`src/rtl/gardner_timing_nco_pkg.sv`:
```
// Shared types and period constants for the Gardner timing NCO.
package gardner_timing_nco_pkg;

  // Symbol-timing FSM: first the mid-symbol point, then the symbol point.
  typedef enum logic {
    S_MID = 1'b0,
    S_SYM = 1'b1
  } nco_state_t;

  // Nominal symbol period in fractional phase units.
  function automatic int nom_period(input int sps_log2, input int frac);
    return 1 << (sps_log2 + frac);
  endfunction

  // Shortest allowed period: nominal minus a quarter.
  function automatic int min_period(input int sps_log2, input int frac);
    int n;
    n = nom_period(sps_log2, frac);
    return n - n / 4;
  endfunction

  // Longest allowed period: nominal plus a quarter.
  function automatic int max_period(input int sps_log2, input int frac);
    int n;
    n = nom_period(sps_log2, frac);
    return n + n / 4;
  endfunction

endpackage

```
`src/rtl/gardner_timing_nco_period_limiter.sv`:
```
// Scales the negated Gardner error and clamps the resulting symbol period.
module timing_period_limiter #(
  parameter int ERR_W = 16,
  parameter int PW    = 15,
  parameter int NOM   = 8192,
  parameter int PMIN  = 6144,
  parameter int PMAX  = 10240
) (
  input  logic signed [ERR_W-1:0] error_n,
  input  logic        [3:0]       shift,
  output logic        [PW-1:0]    period_next,
  output logic                    clamped
);

  // Two guard bits above the wider operand so the sum can never wrap.
  localparam int SW = ((ERR_W > PW) ? ERR_W : PW) + 2;
  localparam logic signed [SW-1:0] NOM_S  = SW'(NOM);
  localparam logic signed [SW-1:0] PMIN_S = SW'(PMIN);
  localparam logic signed [SW-1:0] PMAX_S = SW'(PMAX);

  logic signed [SW-1:0] err_ext;
  logic signed [SW-1:0] scaled;
  logic signed [SW-1:0] sum;

  // Sign-extend, arithmetic shift, add to nominal, then saturate.
  always_comb begin
    err_ext     = {{(SW-ERR_W){error_n[ERR_W-1]}}, error_n};
    scaled      = err_ext >>> shift;
    sum         = NOM_S + scaled;
    period_next = PW'(sum);
    clamped     = 1'b0;
    if (sum < PMIN_S) begin
      period_next = PW'(PMIN);
      clamped     = 1'b1;
    end else if (sum > PMAX_S) begin
      period_next = PW'(PMAX);
      clamped     = 1'b1;
    end
  end

endmodule

```
`src/rtl/gardner_timing_nco.sv`:
```
// Gardner timing NCO: tracks symbol phase, picks mid-symbol and symbol-point
// samples, and adjusts the symbol period from the detector's error.
//
// Interface semantics: there is no back-pressure. en marks a valid input
// sample and is consumed on the same edge; sym_valid / mid_valid are
// single-cycle strobes qualifying the registered I/Q outputs, which hold
// their value between strobes. error_valid qualifies error_n and
// GARDNER_SHIFT, which are ignored on other cycles.
module gardner_timing_nco
  import gardner_timing_nco_pkg::*;
#(
  parameter int WIDTH    = 16,
  parameter int ERR_W    = 16,
  parameter int SPS_LOG2 = 5,
  parameter int FRAC     = 8
) (
  input  logic                          clk,
  input  logic                          rst,
  input  logic                          en,
  input  logic        [3:0]             GARDNER_SHIFT,
  input  logic signed [WIDTH-1:0]       I_in,
  input  logic signed [WIDTH-1:0]       Q_in,
  input  logic signed [ERR_W-1:0]       error_n,
  input  logic                          error_valid,
  output logic signed [WIDTH-1:0]       I_sym,
  output logic signed [WIDTH-1:0]       Q_sym,
  output logic                          sym_valid,
  output logic signed [WIDTH-1:0]       I_mid,
  output logic signed [WIDTH-1:0]       Q_mid,
  output logic                          mid_valid,
  output logic                          period_clamped,
  output nco_state_t                    dbg_state,
  output logic [SPS_LOG2+FRAC+1:0]      dbg_phase,
  output logic [SPS_LOG2+FRAC+1:0]      dbg_period
);

  localparam int PW   = SPS_LOG2 + FRAC + 2;
  localparam int NOM  = nom_period(SPS_LOG2, FRAC);
  localparam int PMIN = min_period(SPS_LOG2, FRAC);
  localparam int PMAX = max_period(SPS_LOG2, FRAC);
  localparam logic [PW-1:0] ONE   = PW'(1 << FRAC);
  localparam logic [PW-1:0] NOM_P = PW'(NOM);

  nco_state_t    state;
  logic [PW-1:0] phase;
  logic [PW-1:0] period;
  logic [PW-1:0] p;
  logic [PW-1:0] half;
  logic [PW-1:0] period_next;
  logic          clamped;

  timing_period_limiter #(
    .ERR_W (ERR_W),
    .PW    (PW),
    .NOM   (NOM),
    .PMIN  (PMIN),
    .PMAX  (PMAX)
  ) u_limiter (
    .error_n     (error_n),
    .shift       (GARDNER_SHIFT),
    .period_next (period_next),
    .clamped     (clamped)
  );

  // Candidate phase for this sample and the mid-symbol threshold.
  always_comb begin
    p    = phase + ONE;
    half = period >> 1;
  end

  // Phase accumulator, sample capture FSM and period register.
  always_ff @(posedge clk) begin
    if (rst) begin
      state          <= S_MID;
      phase          <= '0;
      period         <= NOM_P;
      period_clamped <= 1'b0;
      sym_valid      <= 1'b0;
      mid_valid      <= 1'b0;
      I_sym          <= '0;
      Q_sym          <= '0;
      I_mid          <= '0;
      Q_mid          <= '0;
    end else begin
      sym_valid <= 1'b0;
      mid_valid <= 1'b0;
      if (en) begin
        case (state)
          S_MID: begin
            phase <= p;
            if (p >= half) begin
              I_mid     <= I_in;
              Q_mid     <= Q_in;
              mid_valid <= 1'b1;
              state     <= S_SYM;
            end
          end
          S_SYM: begin
            if (p >= period) begin
              // Uses the period in force before any same-cycle update.
              I_sym     <= I_in;
              Q_sym     <= Q_in;
              sym_valid <= 1'b1;
              phase     <= p - period;
              state     <= S_MID;
            end else begin
              phase <= p;
            end
          end
          default: state <= S_MID;
        endcase
      end
      if (error_valid) begin
        period         <= period_next;
        period_clamped <= clamped;
      end
    end
  end

  // Internal state exposed for observation.
  always_comb begin
    dbg_state  = state;
    dbg_phase  = phase;
    dbg_period = period;
  end

endmodule
```
`config.mk`:
```
export PLATFORM = ihp-sg13g2
export DESIGN_NAME = gardner_timing_nco
export DESIGN_NICKNAME = d
export VERILOG_FILES = /design/src/rtl/gardner_timing_nco_pkg.sv /design/src/rtl/gardner_timing_nco_period_limiter.sv /design/src/rtl/gardner_timing_nco.sv
export SDC_FILE = /design/constraint.sdc
export NUM_CORES = 1
export LEC_CHECK = 0
export ABC_AREA = 1
export BUFFER_PORTS_ARGS = -buffer_cell sg13g2_buf_4
export CAP_MARGIN = 20
export CORE_AREA = 18 18 173 176
export CTS_BUF_LIST = sg13g2_buf_8
export DETAILED_ROUTE_END_ITERATION = 12
export DIE_AREA = 0 0 191 194
export PLACE_DENSITY_LB_ADDON = 0.12
export SKIP_LAST_GASP = 1
export SLEW_MARGIN = 5
export SYNTH_ARGS = -nofsm -noshare
export SYNTH_HDL_FRONTEND = slang
export SYNTH_HIERARCHICAL = 1
export SYNTH_SLANG_ARGS = --single-unit
```
`constraint.sdc`:
```
create_clock -name clk -period 2.1 [get_ports clk]
set_input_delay 0.21 -clock clk [delete_from_list [all_inputs] [get_ports clk]]
set_output_delay 0.21 -clock clk [all_outputs]
set_load 0.005 [all_outputs]
```
==> impl_summary.md <==
Worst setup path
The highest cell delay on the worst timing path is between 0.15 and 0.2 ns. The critical path is of the flop to flop type. The worst setup path startpoint is dbg_period[0]. The startpoint class of the critical path is a flop. The endpoint class of the critical path is a flop. For the worst setup path, the data required time is between 2 and 2.5 ns.

The slack of the worst reg-to-reg path is -0.15 ns. The most frequent cell on the critical path is nand2_2. In this run the critical register-to-register path is captured at dbg_phase[1].

The worst register-to-register path has a depth of 28. The largest individual stage delay along the critical path comes from the cell dfrbpq_2. The data arrival at the endpoint of the critical path is about 2.4 ns.

The maximum net fanout on the critical path is 8. In this run the worst setup path terminates at dbg_phase[1]. The worst reg2reg path startpoint is dbg_period[0].

Routing
After the first detailed-routing iteration, the DRC count stood at 314. The post-detailed-route count of antenna-violating nets is 0. The via total after detailed routing is approximately 5800.

After detailed routing, the number of vias per cell comes to between 5 and 6. The post-detailed-route wirelength per cell is about 21 um. The first detailed-routing pass took 4 iterations. The number of design rule violations left after detail routing is 0.

For this block, the routed nets add up to 23900 um of wire.

Outcome
The final reports fail on max-fanout violations, negative setup slack. The flow ran to the end, but the final reports show violations.

Clock network
After clock tree synthesis, the clock-pin slew on the worst setup and hold paths is about 0.030 ns. The number of clock sinks is 98. The clock insertion delay at the later pin of the skew report is 0.24 ns.

In this run, CTS created clock tree buffers numbering 17. The number of buffers between clock root and the deepest sink is 2. In this run the clock root is driven by a buf_8.

The TritonCTS clock tree is built. For this design, the CTS-stage hold fixing added 0 buffers. The H-tree depth is 4.

Floorplan
Once the floorplan was initialized, standard cells occupied about 44% of the core. The number of tap instances is 0. The core region area is approximately 24000 um^2.

For this design the top-level I/O count stands at around 150. The die outline area is around 37000 um^2. The die outline width is 191 um. The placement row count is 41. The die span in y is ~190 um.

Synthesis
The number of unique standard cell types used by synthesis is 28. The combinational family with the most area after synthesis is simple AND/OR/NAND/NOR gates. Of the post-synthesis cell area, the part taken by muxes is 0%.

The synthesized netlist cell count is 769. Yosys printed 4 warnings. The area fraction in compound gates after synthesis is between 15 and 20%. The synthesized-area fraction occupied by xor and xnor cells is under 10%.

The post-synthesis share of cell area spent on and, or, nand and nor gates is around a quarter. The share of the yosys chip area belonging to registers is around 45%. The synthesized area per cell is between 10 and 15 um^2.

Among all flip-flop cells after synthesis, the most frequent one is dfrbpq_1. The mapped cell area is between 10000 and 15000 um^2. The number of register bits inferred by synthesis is between 90 and 100.

STA
Across all hold checks on the routed design, the worst slack comes to around 0.12 ns. After layout, the minimum clock period comes to ~2.3 ns. Headroom to the max-slew limit came out at between 90% and 100%.

The highest attainable clock frequency is roughly 0.44 GHz. The number of max-fanout violations in the final report was 1. Setup repair after global routing could not meet its margin everywhere.

The number of max-slew violations in the final report is 0. The slack of the critical path is -0.1514 ns. After layout, the worst path uses 107.2% of the clock period.

The final setup violation count is 44. Clock skew on the completed layout was measured at approximately 0.0064 ns. For the pin with the worst max-slew slack, the measured transition is 0.2050 ns. The final hold violation count is 0.

Power
The overall power consumption is between 4000 and 5000 uW. Summed over all cells, the static leakage comes to approximately 0.66 uW. The power density normalized to cell area is between 200 and 300 nW/um^2. VDD sags by at most about 9.5 mV.

Cells and area
After routing the design area is ~15000 um^2. The growth of design area from synthesis to finish is 39.79%. The total inserted antenna cells is 0.

After the flow finishes, the layout carries non-filler instances totaling 1144. Of the cells placed in the final design, the portion with a size suffix greater than 1 is a little under a quarter. At the end of the flow, the number of nets in the layout was about 1200.

Global routing
The number of global-route vias before repair is roughly 6000. The first global-routing pass estimated between 30000 and 40000 um of wire. For this run, the total global-route usage over all layers was measured as just under 9%.

The maximum number of pins on one net before global-route repair is 17. The initial antenna violation count came to 0. For this run the aggregate overflow at the end of global routing stands at 0.

Placement
Routability-driven placement finished with a final weighted congestion of 0.5516. The setup slack at placement is -0.03615 ns. After detailed placement, the total cell area comes to about 14000 um^2. The half-perimeter wire length after placement is 19200 um. The total of buffers placed on input and output ports is about 150. Counting tap cells, the placed design contains a total of about 1100 instances.

Run
Across the run, the number of max-cap violations was 0.

Hold path
The worst min-delay path class is primary input to flop.
## power by group
part	internal, uW	total, uW	switching [uW]
clock network	610	1100	489
logic	272	584	311
registers	2580	2610	26.2
## layer usage
layer / wire length, um / up-vias / global-route usage (%)
Metal5: 0 / - / 0
Metal3: 10360 / 108 / 13.54
Metal2: 12970 / 2526 / 22.41
Metal1: - / 3200 / -
Metal4: 573 / 0 / 0.1597
## synthesized netlist by cell type (11+ instances only)
| master | number | area share, % |
|---|---|---|
| xnor2_1 | 13 | 1.8 |
| dfrbpq_1 | 98 | 45 |
| nand2_2 | 24 | 2.5 |
| nand2_1 | 141 | 9.7 |
| o21ai_1 | 96 | 8.3 |
| a21oi_2 | 11 | 1.5 |
| inv_1 | 109 | 5.6 |
| nor2_1 | 28 | 1.9 |
| buf_1 | 21 | 1.4 |
| a21oi_1 | 74 | 6.4 |
| nand3_1 | 89 | 7.7 |
## worst min-delay path by stage
stage                         start        end  cells past startpoint
after floorplan            Q_mid[0]   Q_mid[0]                      2
after CTS                       rst  mid_valid                      2
final                           rst  mid_valid                      2
after global routing            rst  mid_valid                      2
after global placement    I_mid[13]  I_mid[13]                      2
after detailed placement  Q_mid[13]  Q_mid[13]                      2
## stage by stage
| step | utilization (%) | TNS [ns] |
|---|---|---|
| detailed placement | 56.89 | -0.4432 |
| global placement | 56.89 | 0 |
| CTS | 60.92 | -0.1142 |
| global route | 61.58 | -14.25 |
| floorplan | - | 0 |
| finish | 61.58 | -4.560 |
## cells by family (layout without fill, tap and decap cells)
logic type      Yosys count  in the layout
flops                    98             98
simple gates            312            312
compound gates          187            187
other cells               2             99
xor+xnor                 16             16
buf+inv                 154            432
## critical path, delay by kind of cell, from the launching register on
family / cells / cell delay [ns]
buffers and inverters: 5 / 0.41
AO/OA/AOI/OAI: 2 / 0.19
flip-flops: 1 / 0.19
AND/OR/NAND/NOR: 21 / 1.33
## final cells by class
cell class | count | area [um^2]
inverters | 114 | 647.7
fillers | 1355 | 9203
tie cells | 99 | 718.5
repair buffers | 287 | 3498
flip-flops and latches | 98 | 4808
clock inverters | 14 | 76.20
clock buffers | 17 | 401.0
multi-input cells | 515 | 4601
## flip-flops by register name, summed over array words and instances (netlist names)
| signal | count |
|---|---|
| I_mid | 16 |
| I_sym | 16 |
| Q_mid | 16 |
| Q_sym | 16 |
| dbg_period | 15 |
| dbg_phase | 15 |
| dbg_state | 1 |
| mid_valid | 1 |
| period_clamped | 1 |
| sym_valid | 1 |
## placed cells by master (no fill, tap or decap), types with 2 or more instances in the layout
cell      count
inv_1       123
inv_4         2
dfrbpq_2      4
nand2_2      30
xor2_1        3
nor3_1        3
nand3_1      89
nor2b_1       8
buf_8        29
nand2_1     135
a21oi_1      74
buf_2        12
nand2b_1      8
a22oi_1       6
xnor2_1      13
nor2_1       28
buf_1        98
buf_4       165
dfrbpq_1     94
o21ai_1      96
tiehi        98
and2_1        4
inv_2         2
nor2_2        6
a21oi_2      11
## what timing repair did
action	CTS	global route
setup buffers	62	17
resized for setup	7	32
pin swaps	2	20
setup endpoints to repair	32	82
Power figures use the tool's default switching activity.
